### config.mk
export PLATFORM = asap7
export DESIGN_NAME = axi_stream_insert_header
export DESIGN_NICKNAME = d
export VERILOG_FILES = /design/src/rtl/axi_stream_insert_header.sv
export SDC_FILE = /design/constraint.sdc
export NUM_CORES = 1
export LEC_CHECK = 0
export BUFFER_PORTS_ARGS = -buffer_cell BUFx2_ASAP7_75t_R
export CAP_MARGIN = 30
export CORE_MARGIN = 0.5
export CORE_UTILIZATION = 63
export CORNER = TC
export CTS_CLUSTER_DIAMETER = 8
export CTS_CLUSTER_SIZE = 12
export DETAILED_ROUTE_END_ITERATION = 8
export HOLD_SLACK_MARGIN = 15.0
export PLACE_DENSITY_LB_ADDON = 0.15
export SYNTH_ARGS = -nofsm -noshare
export SYNTH_HDL_FRONTEND = slang
export SYNTH_SLANG_ARGS = --single-unit
### constraint.sdc
# times in ps, capacitances in fF
create_clock -name clk -period 960 [get_ports clk]
set_clock_uncertainty 5 [all_clocks]
set_input_delay 192 -clock clk [delete_from_list [all_inputs] [get_ports clk]]
set_output_delay 192 -clock clk [all_outputs]
set_load 5 [all_outputs]
### src/rtl/axi_stream_insert_header.sv
// AXI-Stream header inserter: prepends 0..N header bytes to a packet
// and re-packs the stream into full, left-aligned output beats.
module axi_stream_insert_header #(
  parameter int DATA_WD      = 32,
  parameter int DATA_BYTE_WD = DATA_WD / 8,
  parameter int BYTE_CNT_WD  = $clog2(DATA_BYTE_WD) + 1
) (
  input  logic                    clk,
  input  logic                    rst,
  input  logic                    valid_in,
  input  logic [DATA_WD-1:0]      data_in,
  input  logic [DATA_BYTE_WD-1:0] keep_in,
  input  logic                    last_in,
  output logic                    ready_in,
  input  logic                    valid_insert,
  input  logic [DATA_WD-1:0]      data_insert,
  input  logic [DATA_BYTE_WD-1:0] keep_insert,
  output logic                    ready_insert,
  output logic                    valid_out,
  output logic [DATA_WD-1:0]      data_out,
  output logic [DATA_BYTE_WD-1:0] keep_out,
  output logic                    last_out,
  input  logic                    ready_out
);

  typedef enum logic [1:0] {IDLE, STREAM, FLUSH} state_t;

  localparam logic [BYTE_CNT_WD-1:0]  NB       = BYTE_CNT_WD'(DATA_BYTE_WD);
  localparam logic [DATA_BYTE_WD-1:0] KEEP_ALL = '1;

  function automatic logic [BYTE_CNT_WD-1:0] popcnt(
    input logic [DATA_BYTE_WD-1:0] k
  );
    popcnt = '0;
    for (int i = 0; i < DATA_BYTE_WD; i++)
      popcnt = popcnt + BYTE_CNT_WD'(k[i]);
  endfunction

  function automatic logic [DATA_BYTE_WD-1:0] top_keep(
    input logic [BYTE_CNT_WD-1:0] n
  );
    top_keep = ~(KEEP_ALL >> n);
  endfunction

  state_t state, state_nxt;

  logic [DATA_WD-1:0]      carry, carry_nxt;
  logic [BYTE_CNT_WD-1:0]  h, h_nxt;
  logic                    load;
  logic [DATA_WD-1:0]      d_nxt;
  logic [DATA_BYTE_WD-1:0] k_nxt;
  logic                    l_nxt;

  logic                    free, beat, hdr, over;
  logic [DATA_WD-1:0]      din_m, hdr_m, shifted, low_mask, flush_bytes;
  logic [BYTE_CNT_WD-1:0]  k_cnt, nmh, rem;
  logic [BYTE_CNT_WD:0]    sum;

  // Bytes outside keep are forced to zero so unused output bytes are 0
  always_comb begin
    din_m = '0;
    hdr_m = '0;
    for (int i = 0; i < DATA_BYTE_WD; i++) begin
      din_m[i*8 +: 8] = keep_in[i]     ? data_in[i*8 +: 8]     : 8'h00;
      hdr_m[i*8 +: 8] = keep_insert[i] ? data_insert[i*8 +: 8] : 8'h00;
    end
  end

  assign free         = !valid_out || ready_out;
  assign ready_in     = !rst && (state == STREAM) && free;
  assign ready_insert = !rst && (state == IDLE);
  assign beat         = valid_in && ready_in;
  assign hdr          = valid_insert && ready_insert;

  assign k_cnt    = popcnt(keep_in);
  assign sum      = {1'b0, h} + {1'b0, k_cnt};
  assign over     = sum > {1'b0, NB};
  assign rem      = BYTE_CNT_WD'(sum - {1'b0, NB});
  assign nmh      = NB - h;
  assign shifted  = DATA_WD'({carry, din_m} >> {h, 3'b000});
  assign low_mask = ~({DATA_WD{1'b1}} << {h, 3'b000});
  // Overflow bytes are stored already left-aligned for the flush beat
  assign flush_bytes = din_m << {nmh, 3'b000};

  always_comb begin
    state_nxt = state;
    carry_nxt = carry;
    h_nxt     = h;
    load      = 1'b0;
    d_nxt     = data_out;
    k_nxt     = keep_out;
    l_nxt     = last_out;
    unique case (state)
      IDLE: begin
        if (hdr) begin
          carry_nxt = hdr_m;
          h_nxt     = popcnt(keep_insert);
          state_nxt = STREAM;
        end
      end
      STREAM: begin
        if (beat) begin
          load      = 1'b1;
          d_nxt     = shifted;
          k_nxt     = KEEP_ALL;
          l_nxt     = 1'b0;
          carry_nxt = din_m & low_mask;
          if (last_in && over) begin
            carry_nxt = flush_bytes;
            h_nxt     = rem;
            state_nxt = FLUSH;
          end else if (last_in) begin
            k_nxt     = top_keep(sum[BYTE_CNT_WD-1:0]);
            l_nxt     = 1'b1;
            carry_nxt = '0;
            h_nxt     = '0;
            state_nxt = IDLE;
          end
        end
      end
      FLUSH: begin
        if (free) begin
          load      = 1'b1;
          d_nxt     = carry;
          k_nxt     = top_keep(h);
          l_nxt     = 1'b1;
          carry_nxt = '0;
          h_nxt     = '0;
          state_nxt = IDLE;
        end
      end
      default: state_nxt = IDLE;
    endcase
  end

  always_ff @(posedge clk) begin
    if (rst) state <= IDLE;
    else     state <= state_nxt;
  end

  always_ff @(posedge clk) begin
    if (rst) begin
      carry     <= '0;
      h         <= '0;
      valid_out <= 1'b0;
      data_out  <= '0;
      keep_out  <= '0;
      last_out  <= 1'b0;
    end else begin
      carry <= carry_nxt;
      h     <= h_nxt;
      if (load) begin
        valid_out <= 1'b1;
        data_out  <= d_nxt;
        keep_out  <= k_nxt;
        last_out  <= l_nxt;
      end else if (ready_out) begin
        valid_out <= 1'b0;
      end
    end
  end

endmodule

==> results of run 1 <==
==> synth_stat cells (10+ instances only) <==
| library cell | instances |
|---|---|
| AND2x2 | 35 |
| AOI221x1 | 17 |
| BUFx2 | 39 |
| OA21x2 | 38 |
| AO21x1 | 49 |
| OA211x2 | 70 |
| BUFx3 | 19 |
| AOI22x1 | 11 |
| AO221x1 | 34 |
| BUFx6f | 11 |
| OAI21x1 | 15 |
| AOI211x1 | 28 |
| NAND2x1 | 83 |
| INVx1 | 69 |
| AND3x1 | 63 |
| NOR2x1 | 22 |
| AO32x1 | 28 |
| AO22x1 | 10 |
| DFFHQNx1 | 75 |
| AOI21x1 | 23 |
==> state kept, by name, indices dropped and copies added, names as in the netlist <==
register   flops
last_out       1
h              3
keep_out       4
valid_out      1
carry         32
data_out      32
state          2
==> path summary, 6_finish.rpt <==
kind | slack [ps] | to | start
worst max-delay path | 313 | ready_in | rst
worst min-delay path | 55 | keep_out[1] | keep_out[1]
worst max register to register | 421 | carry[4] | h[0]
worst min register to register | 55 | keep_out[1] | keep_out[1]
==> metrics by stage <==
stage / std cells / hold WS [ps] / instance area (sq um)
global placement: 928 / 53.37 / 100.4
detailed placement: 928 / 53.55 / 100.4
finish: 945 / 54.50 / 103.0
global route: 945 / 57.27 / 103.0
CTS: 944 / 54.06 / 102.6
floorplan: 791 / 51.38 / 95.83
==> cell type report <==
cell class                 instances  area share
clock buffer                      15     0.02094
sequential                        75      0.2125
multi-input combinational        567      0.6165
inverter                          74     0.03255
timing repair buffer             123     0.09127
clock inverter                     1   0.0007075
tap                               90     0.02547
==> routing by layer <==
| layer | share of wire | vias up | global-route usage |
|---|---|---|---|
| M1 | - | 3040 | - |
| M2 | 0.34 | 4469 | 0.4198 |
| M3 | 0.45 | 1011 | 0.3052 |
| M4 | 0.19 | 111 | 0.05831 |
| M5 | 0.024 | 0 | 0.03558 |
| M6 | 0 | 0 | 0 |
| M7 | 0 | - | 0 |
==> power by group <==
part	internal (uW)	leakage [uW]	total [uW]	switching, uW
clock network	43.5	0.00299	77.5	34.0
registers	103	0.0168	114	11.4
logic	54.0	0.0657	125	70.5
==> kinds of logic after synthesis <==
kind of cell    Yosys count  synth area share
fa+ha+maj                 4          0.008520
buf+inv                 149            0.1091
simple gates            231            0.2171
compound gates          326            0.4267
xor+xnor                  6           0.01035
flops                    75            0.2282
==> critical path: stages <==
cell and delay [ps]:
BUFx2 15, BUFx3 57, INVx2 104, AND3x1 47, BUFx2 29
==> tab_implementation.tex, run 1 <==
\begin{tabular}{lr}
\hline
Metric & Value \\
\hline
\multicolumn{2}{l}{\textbf{Status}} \\
Outcome & finished clean \\
\multicolumn{2}{l}{\textbf{Cells and area}} \\
Leading cell types in the layout, fill and taps excluded & 118 x BUFx2, 83 x NAND2x1, 74 x DFFHQNx1 \\
Leading cell type in the layout, fill and taps excluded & BUFx2 \\
Final layout net count & 932 \\
P\&R area growth vs syn & 7.516\% \\
Sequential cell area & 21.90 sq um \\
Fill cells & 811 \\
Fraction of layout instances using a drive strength above 1 & 0.3532 \\
Combined area of the multi-input logic cells & 63.53 sq um \\
Final standard cell utilization of the core & 0.6918 \\
Number of diodes & 0 \\
\multicolumn{2}{l}{\textbf{Floorplan}} \\
Starting density of the core & 0.6435 \\
Row Count & 45 \\
Std-Cell Core Area & 148.9 sq um \\
Floorplan die height & 13.33 microns \\
I/O pins & 118 \\
Die Width & 13.33 microns \\
Area of the die & 177.8 sq um \\
\multicolumn{2}{l}{\textbf{Timing}} \\
Worst Tran Pin Value & 242.4 ps \\
Headroom to the max-slew limit & 0.2425 \\
Hold Violations, Final & 0 \\
RSZ-0062 raised after global routing & no \\
Total of endpoints with negative setup slack in the final report & 0 \\
Maximum achievable frequency & 1.547 GHz \\
Count of pins over their slew limit & 0 \\
Setup TNS & 0 ps \\
Final min period & 646.6 ps \\
Ratio of final minimum period to clock period & 0.6735 \\
Smallest setup slack after layout & 313.4 ps \\
\multicolumn{2}{l}{\textbf{CTS}} \\
Number of buffers inserted by post-CTS setup repair & 0 \\
Clock tree from TritonCTS & built \\
Cells resized by post-CTS repair & 0 \\
\# H-tree levels & 3 \\
Clock latency of the later-clocked register in the worst-skew pair & 66 ps \\
Post-CTS Hold Fix Bufs & 0 \\
Number of buffers added by the clock tree synthesis step & 9 \\
Clock sink count & 75 \\
Number of buffers between clock root and the deepest sink & 2 \\
Clock transition time at the flip-flop clock pins of the worst setup and hold paths & 23 ps \\
CTS root buffer & BUFx4 \\
\multicolumn{2}{l}{\textbf{Worst setup path}} \\
Crit path capture type & output pin \\
Critical Path Source Type & input port \\
Worst r2r path cells & 6 \\
Worst setup path class & in2out \\
Arrival time at the worst endpoint & 450 ps \\
Data required time of the critical path & 763 ps \\
Largest driver fanout on the critical path & 48 \\
\multicolumn{2}{l}{\textbf{Synthesis}} \\
Share of async-settable or async-resettable flops after synthesis & 0 \\
Syn. warnings & 1 \\
Post-synthesis instance area & 95.83 sq um \\
Sequential area share after synthesis & 0.2282 \\
Mean instance size in the synthesized netlist & 0.1212 sq um \\
Flops \& latches, synth & 75 \\
Post-synth top area cell & DFFHQNx1 \\
Top flip-flop cell by instance count after synthesis & DFFHQNx1 \\
Share of the synthesized area in the top cell type & 0.2282 \\
Cells after Synth & 791 \\
Top area cells in the synthesized netlist & DFFHQNx1 23\%, OA211x2 8.5\%, NAND2x1 7.6\% \\
Net count after synthesis & 873 \\
Count of unique library cells instantiated by Yosys & 41 \\
\multicolumn{2}{l}{\textbf{Power and ir drop}} \\
Peak supply drop & 0.9714 mV \\
Design Power & 316.3 uW \\
Cell Pwr Density & 3070 nW/um\^{}2 \\
Standby leakage power & 0.08555 uW \\
\multicolumn{2}{l}{\textbf{Route}} \\
Starting DRT DRC Count & 345 \\
Antenna Nets Post-Route & 0 \\
Total wire length after detailed routing & 2476 microns \\
Routed length on M4 & 459 microns \\
Via count & 8,631 \\
Via density per instance & 9.133 \\
Wire length on M3 & 1115 microns \\
WL/cell & 2.620 microns \\
Post-route DRC & 0 \\
Length of routed wiring on M2 & 841 microns \\
Pre-antenna DRT Iters & 4 \\
\multicolumn{2}{l}{\textbf{Global route}} \\
First-pass GRT wire length & 3768 microns \\
Sum of overflow across all layers after global routing & 0 \\
GRT Overall Usage & 0.1673 \\
Largest net degree at the start of global routing & 72 \\
Vias in the first global route & 7,281 \\
\multicolumn{2}{l}{\textbf{Run}} \\
Maxcap violations & 0 \\
\multicolumn{2}{l}{\textbf{Hold path}} \\
WHS Path Cells & 1 \\
Worst min-delay path class & reg2reg \\
\multicolumn{2}{l}{\textbf{Placed design}} \\
Last weighted congestion value of the routability-driven placer & 0.6321 \\
Port buffer count & 117 \\
Detailed placement HPWL & 1811 microns \\
Pre-CTS worst setup slack & 271.9 ps \\
\hline
\end{tabular}
Note: power is estimated with default switching activity, not from simulation.
==> inputs of run 2 (changes only) <==
--- a/config.mk
+++ b/config.mk
@@ -5,10 +5,11 @@
 export SDC_FILE = /design/constraint.sdc
 export NUM_CORES = 1
 export LEC_CHECK = 0
+export ABC_AREA = 1
 export BUFFER_PORTS_ARGS = -buffer_cell BUFx2_ASAP7_75t_R
 export CAP_MARGIN = 30
 export CORE_MARGIN = 0.5
-export CORE_UTILIZATION = 63
+export CORE_UTILIZATION = 54
 export CORNER = TC
 export CTS_CLUSTER_DIAMETER = 8
 export CTS_CLUSTER_SIZE = 12
==> constraint.sdc (replaced) <==
# times in ps, capacitances in fF
create_clock -name clk -period 590 [get_ports clk]
set_clock_uncertainty 5 [all_clocks]
set_input_delay 118 -clock clk [delete_from_list [all_inputs] [get_ports clk]]
set_output_delay 118 -clock clk [all_outputs]
set_load 5 [all_outputs]
==> tab_implementation.tex, run 2 <==
\begin{tabular}{lr}
\hline
Metric & Value \\
\hline
\multicolumn{2}{l}{\textbf{Synthesis}} \\
Post-synthesis compound-gate area fraction & 0.3679 \\
Count of unique library cells instantiated by Yosys & 37 \\
Share of async-settable or async-resettable flops after synthesis & 0 \\
Xor-xnor portion of the synthesized cell area & 0.004450 \\
Share of synthesized cell area in and, or, nand and nor gates & 0.3181 \\
Main combinational cell family by area after synthesis & compound AO/OA/AOI/OAI gates \\
Cells after Synth & 968 \\
Most frequently used cell type in the post-synthesis netlist & NAND2x1 \\
Post-synthesis instance area & 108.1 sq um \\
Flops \& latches, synth & 75 \\
Syn. warnings & 1 \\
Share of synthesized cell area in full adder, half adder and majority cells & 0.007552 \\
Top flip-flop cell by instance count after synthesis & DFFHQNx1 \\
Synth top cells by count & 169 x NAND2x1, 137 x AO21x1, 95 x AOI21x1, 92 x INVx1, 75 x DFFHQNx1 \\
Mean instance size in the synthesized netlist & 0.1117 sq um \\
Top area cells in the synthesized netlist & DFFHQNx1 20\%, NAND2x1 14\%, AO21x1 11\% \\
Net count after synthesis & 1,050 \\
Post-synth top area cell & DFFHQNx1 \\
Sequential area share after synthesis & 0.2023 \\
Share of the synthesized area in the top cell type & 0.2023 \\
\multicolumn{2}{l}{\textbf{Floorplan}} \\
I/O pins & 118 \\
Std-Cell Core Area & 197.9 sq um \\
Area of the die & 229.5 sq um \\
Row Count & 52 \\
Starting density of the core & 0.5463 \\
Die Width & 15.15 microns \\
Floorplan die height & 15.15 microns \\
\multicolumn{2}{l}{\textbf{Status}} \\
Outcome & finished clean \\
\multicolumn{2}{l}{\textbf{Global route}} \\
Largest net degree at the start of global routing & 60 \\
GRT Overall Usage & 0.1428 \\
Sum of overflow across all layers after global routing & 0 \\
Vias in the first global route & 7,492 \\
First-pass GRT wire length & 4074 microns \\
\multicolumn{2}{l}{\textbf{Cells and area}} \\
Final layout net count & 1,130 \\
P\&R area growth vs syn & 8.159\% \\
Largest registers & carry x32, data\_out x32, keep\_out x4 \\
Cell Count, Final, Fillers Out & 1,157 \\
Post-route cell area & 116.9 sq um \\
Fraction of layout instances using a drive strength above 1 & 0.2479 \\
Leading cell types in the layout, fill and taps excluded & 169 x NAND2x1, 137 x AO21x1, 117 x BUFx2 \\
Number of diodes & 0 \\
Leading cell type in the layout, fill and taps excluded & NAND2x1 \\
\multicolumn{2}{l}{\textbf{Power and ir drop}} \\
Peak supply drop & 2.360 mV \\
Cell Pwr Density & 8544 nW/um\^{}2 \\
Standby leakage power & 0.09782 uW \\
Sw Pwr & 512.3 uW \\
Comb power frac & 0.615 \\
Switching power as a share of total power & 0.5127 \\
Clock power frac & 0.110 \\
Internal & 486.7 uW \\
Part of the power in registers & 0.275 \\
\multicolumn{2}{l}{\textbf{CTS}} \\
Clock latency of the later-clocked register in the worst-skew pair & 67 ps \\
\# H-tree levels & 3 \\
Post-CTS Hold Fix Bufs & 0 \\
Cells resized by post-CTS repair & 0 \\
CTS root buffer & BUFx4 \\
Clock tree from TritonCTS & built \\
Clock transition time at the flip-flop clock pins of the worst setup and hold paths & 26 ps \\
Number of buffers between clock root and the deepest sink & 2 \\
Number of buffers inserted by post-CTS setup repair & 0 \\
Clock sink count & 75 \\
Number of buffers added by the clock tree synthesis step & 9 \\
\multicolumn{2}{l}{\textbf{Timing}} \\
Ratio of final minimum period to clock period & 0.8651 \\
Maximum achievable frequency & 1.959 GHz \\
Total of endpoints with negative setup slack in the final report & 0 \\
RSZ-0062 raised after global routing & no \\
Final min period & 510.4 ps \\
Count of pins over their slew limit & 0 \\
Hold Violations, Final & 0 \\
Setup TNS & 0 ps \\
Worst Tran Pin Value & 201.5 ps \\
Headroom to the max-slew limit & 0.3702 \\
\multicolumn{2}{l}{\textbf{Worst setup path}} \\
Critical path endpoint & carry[15] \\
Data required time of the critical path & 637 ps \\
First element of the critical path & keep\_in[3] \\
Worst r2r path cells & 10 \\
Largest driver fanout on the critical path & 17 \\
Flop-to-flop setup slack & 102 ps \\
Capture point of the worst reg-to-reg path & carry[15] \\
Critical Path Source Type & input port \\
Source of the worst register-to-register timing path & h[0] \\
Crit path capture type & flip-flop \\
Arrival time at the worst endpoint & 557 ps \\
Worst setup path class & in2reg \\
\multicolumn{2}{l}{\textbf{Route}} \\
Length of routed wiring on M2 & 1114 microns \\
Total wire length after detailed routing & 2672 microns \\
Starting DRT DRC Count & 111 \\
Pre-antenna DRT Iters & 5 \\
Wire length on M3 & 1234 microns \\
WL/cell & 2.309 microns \\
Via density per instance & 7.452 \\
Routed length on M4 & 278 microns \\
Antenna Nets Post-Route & 0 \\
Post-route DRC & 0 \\
Via count & 8,622 \\
\multicolumn{2}{l}{\textbf{Placed design}} \\
Port buffer count & 117 \\
Placed standard-cell area & 115.1 sq um \\
Last weighted congestion value of the routability-driven placer & 0.5903 \\
Detailed placement HPWL & 2070 microns \\
Placed Instances & 1,141 \\
\multicolumn{2}{l}{\textbf{Run}} \\
Maxcap violations & 0 \\
\multicolumn{2}{l}{\textbf{Hold path}} \\
Worst min-delay path class & reg2reg \\
\hline
\end{tabular}
## run 2: cell types whose count changed in the layout (fill, tap and decap cells not counted), sizes merged, moves of 21 or more
| cell | before | now |
|---|---|---|
| AND2 | 35 | 56 |
| AND3 | 63 | 11 |
| AO21 | 49 | 137 |
| AO221 | 35 | 0 |
| AO32 | 28 | 1 |
| AOI21 | 23 | 95 |
| INV | 75 | 108 |
| NAND2 | 85 | 174 |
| NOR2 | 23 | 84 |
| OA211 | 70 | 0 |
| OAI21 | 15 | 64 |
## run 2: cells by family after synthesis
group,after synthesis
compound gates,363
flops,75
xor+xnor,3
fa+ha+maj,4
buf+inv,166
simple gates,357
## run 2: stage by stage
step	worst slack [ps]	total power (uW)	hold WS [ps]	util
floorplan	89.99	816.8	59.43	-
global placement	21.70	889.8	61.23	0.5818
detailed placement	14.91	891.8	61.25	0.5818
CTS	87.81	995.8	61.18	0.5909
global route	63.25	1031	62.83	0.5909
finish	79.57	999.1	60.68	0.5909
## run 2: routing by layer
layer	share of wire	track usage	up-vias
M3	0.46	0.2682	602
M1	-	-	3346
M7	0	0	-
M4	0.10	0.03040	69
M5	0.016	0.02025	0
M6	0	0	0
M2	0.42	0.3768	4605
## run 2: layout make-up
cell class                      count  area [sq um]
Fill cell                        1209         80.95
Multi-Input combinational cell    727         75.47
Sequential cell                    75         21.90
Timing Repair Buffer              131         9.929
Inverter                          104         4.797
Tap cell                          104         3.033
Clock buffer                       12         1.443
Clock inverter                      4        0.3645
## run 2: how the worst min path moves through the flow
stage	startpoint	to	slack, ps	cells after the start
floorplan	data_out[0]	data_out[0]	59	2
global placement	data_out[11]	data_out[11]	61	2
detailed placement	data_out[12]	data_out[12]	61	2
CTS	data_out[12]	data_out[12]	61	2
global route	data_out[22]	data_out[22]	63	2
finish	data_out[14]	data_out[14]	61	2
## run 2: power by group through the flow
stage | combinational (uW) | sequential [uW] | clock (uW)
2_1_floorplan | 552 | 265 | 0
4_1_cts | 612 | 273 | 110
6_report | 615 | 274 | 110
3_3_place_gp | 609 | 281 | 0
3_5_place_dp | 611 | 281 | 0
5_1_grt | 640 | 277 | 115
## run 2: critical path: stages
cell and delay [ps]:
BUFx2 32, FAx1 69, FAx1 45, FAx1 71, INVx1 24, NOR2x1 18, AOI21x1 34, NAND3x2 37
BUFx6f 39, OAI21x1 23, NOR2x1 18, NOR2x2 15
==> inputs of run 3 (changes only) <==
--- a/config.mk
+++ b/config.mk
@@ -15,7 +15,7 @@
 export CTS_CLUSTER_SIZE = 12
 export DETAILED_ROUTE_END_ITERATION = 8
 export HOLD_SLACK_MARGIN = 15.0
-export PLACE_DENSITY_LB_ADDON = 0.15
+export PLACE_DENSITY = 0.86
 export SYNTH_ARGS = -nofsm -noshare
 export SYNTH_HDL_FRONTEND = slang
 export SYNTH_SLANG_ARGS = --single-unit
==> tab_implementation.tex, run 3 (synthesis results as in run 2) <==
\begin{tabular}{lr}
\hline
Metric & Value \\
\hline
\multicolumn{2}{l}{\textbf{Status}} \\
Outcome & finished clean \\
\multicolumn{2}{l}{\textbf{Cells and area}} \\
Number of diodes & 0 \\
Leading cell type in the layout, fill and taps excluded & NAND2x1 \\
Largest registers & carry x32, data\_out x32, keep\_out x4 \\
Post-route cell area & 117.5 sq um \\
Fraction of layout instances using a drive strength above 1 & 0.2486 \\
P\&R area growth vs syn & 8.658\% \\
Final layout net count & 1,131 \\
Leading cell types in the layout, fill and taps excluded & 169 x NAND2x1, 137 x AO21x1, 117 x BUFx2 \\
\multicolumn{2}{l}{\textbf{Worst setup path}} \\
Slowest library cell on the worst path & FAx1 \\
Data required time of the critical path & 648 ps \\
Worst setup path class & in2reg \\
Worst r2r path cells & 7 \\
Crit path capture type & flip-flop \\
Cells along the critical path & BUFx2 -> FAx1 -> FAx1 -> FAx1 -> INVx1 -> NOR2x1 -> AOI21x1 -> NAND3x2 -> INVx4 -> NAND2x2 -> NOR2x1 -> NOR2x1 -> NOR2x2 \\
Flop-to-flop setup slack & 151 ps \\
Largest driver fanout on the critical path & 10 \\
Critical Path Source Type & input port \\
Arrival time at the worst endpoint & 545 ps \\
Biggest cell delay along the critical path & 72 ps \\
\multicolumn{2}{l}{\textbf{CTS}} \\
Number of buffers inserted by post-CTS setup repair & 0 \\
CTS root buffer & BUFx4 \\
Clock transition time at the flip-flop clock pins of the worst setup and hold paths & 23 ps \\
Number of buffers added by the clock tree synthesis step & 9 \\
Number of buffers between clock root and the deepest sink & 2 \\
Cells resized by post-CTS repair & 0 \\
\# H-tree levels & 3 \\
Clock tree from TritonCTS & built \\
Post-CTS Hold Fix Bufs & 0 \\
Clock sink count & 75 \\
Clock latency of the later-clocked register in the worst-skew pair & 67 ps \\
\multicolumn{2}{l}{\textbf{Timing}} \\
Worst Hold Margin & 60.90 ps \\
Headroom to the max-slew limit & 0.4473 \\
Count of pins over their slew limit & 0 \\
Final min period & 487.3 ps \\
Worst Tran Pin Value & 176.9 ps \\
RSZ-0062 raised after global routing & no \\
Hold Violations, Final & 0 \\
Ratio of final minimum period to clock period & 0.8259 \\
Setup TNS & 0 ps \\
Total of endpoints with negative setup slack in the final report & 0 \\
Smallest setup slack after layout & 102.7 ps \\
Maximum achievable frequency & 2.052 GHz \\
\multicolumn{2}{l}{\textbf{Route}} \\
Antenna Nets Post-Route & 0 \\
WL/cell & 2.232 microns \\
Total wire length after detailed routing & 2585 microns \\
Via count & 8,760 \\
Pre-antenna DRT Iters & 4 \\
Post-route DRC & 0 \\
Via density per instance & 7.565 \\
Starting DRT DRC Count & 113 \\
\multicolumn{2}{l}{\textbf{Floorplan}} \\
Std-Cell Core Area & 197.9 sq um \\
Area of the die & 229.5 sq um \\
Die Width & 15.15 microns \\
Row Count & 52 \\
I/O pins & 118 \\
Starting density of the core & 0.5463 \\
Floorplan die height & 15.15 microns \\
\multicolumn{2}{l}{\textbf{Power and ir drop}} \\
Cell Pwr Density & 8540 nW/um\^{}2 \\
Standby leakage power & 0.09871 uW \\
Peak supply drop & 2.870 mV \\
\multicolumn{2}{l}{\textbf{Hold path}} \\
WHS Path Cells & 2 \\
Worst min-delay path class & reg2reg \\
\multicolumn{2}{l}{\textbf{Placed design}} \\
Last weighted congestion value of the routability-driven placer & 0.6000 \\
Detailed placement HPWL & 2020 microns \\
Pre-CTS worst setup slack & 40.09 ps \\
Placed standard-cell area & 115.5 sq um \\
Port buffer count & 117 \\
\multicolumn{2}{l}{\textbf{Global route}} \\
Sum of overflow across all layers after global routing & 0 \\
Vias in the first global route & 7,841 \\
First-pass GRT wire length & 3997 microns \\
Largest net degree at the start of global routing & 78 \\
GRT Overall Usage & 0.1380 \\
\multicolumn{2}{l}{\textbf{Run}} \\
Maxcap violations & 0 \\
\hline
\end{tabular}
[run 3: per-stage QoR]
step | total power, uW | cells | util
floorplan | 816.8 | 968 | -
global placement | 884.6 | 1141 | 0.5821
detailed placement | 890.9 | 1142 | 0.5837
CTS | 999.0 | 1158 | 0.5936
global route | 1034 | 1158 | 0.5936
finish | 1003 | 1158 | 0.5936
[run 3: final timing paths]
path / startpoint / end
worst min register to register: data_out[9] / data_out[9]
worst max-delay path: keep_in[0] / carry[24]
worst max register to register: h[2] / carry[16]
worst min-delay path: data_out[9] / data_out[9]
[run 3: layout make-up]
| class | instances | area (sq um) |
|---|---|---|
| inverter | 104 | 4.797 |
| multi-input combinational | 727 | 75.47 |
| timing repair buffer | 132 | 10.31 |
| clock inverter | 2 | 0.1458 |
| clock buffer | 14 | 1.823 |
| sequential | 75 | 21.90 |
| fill | 1145 | 80.41 |
| tap | 104 | 3.033 |
[run 3: power by group]
part           internal [uW]  switching (uW)  leakage, uW
sequential               228            42.6       0.0169
combinational            211             408       0.0793
clock                   57.8            56.2      0.00249
[run 3: layer usage]
layer	global-route usage	wire length [microns]	vias to the layer above
M7	0	0	-
M5	0.03011	63	2
M2	0.3399	984	4606
M6	0	1	0
M3	0.2667	1204	723
M1	-	-	3348
M4	0.03576	332	81
[run 3: worst max-delay path, delay by kind of cell]
kind            cells  cell delay [ps]
fa+ha+maj           3              180
simple gates        6              133
buf+inv             3               78
compound gates      1               29
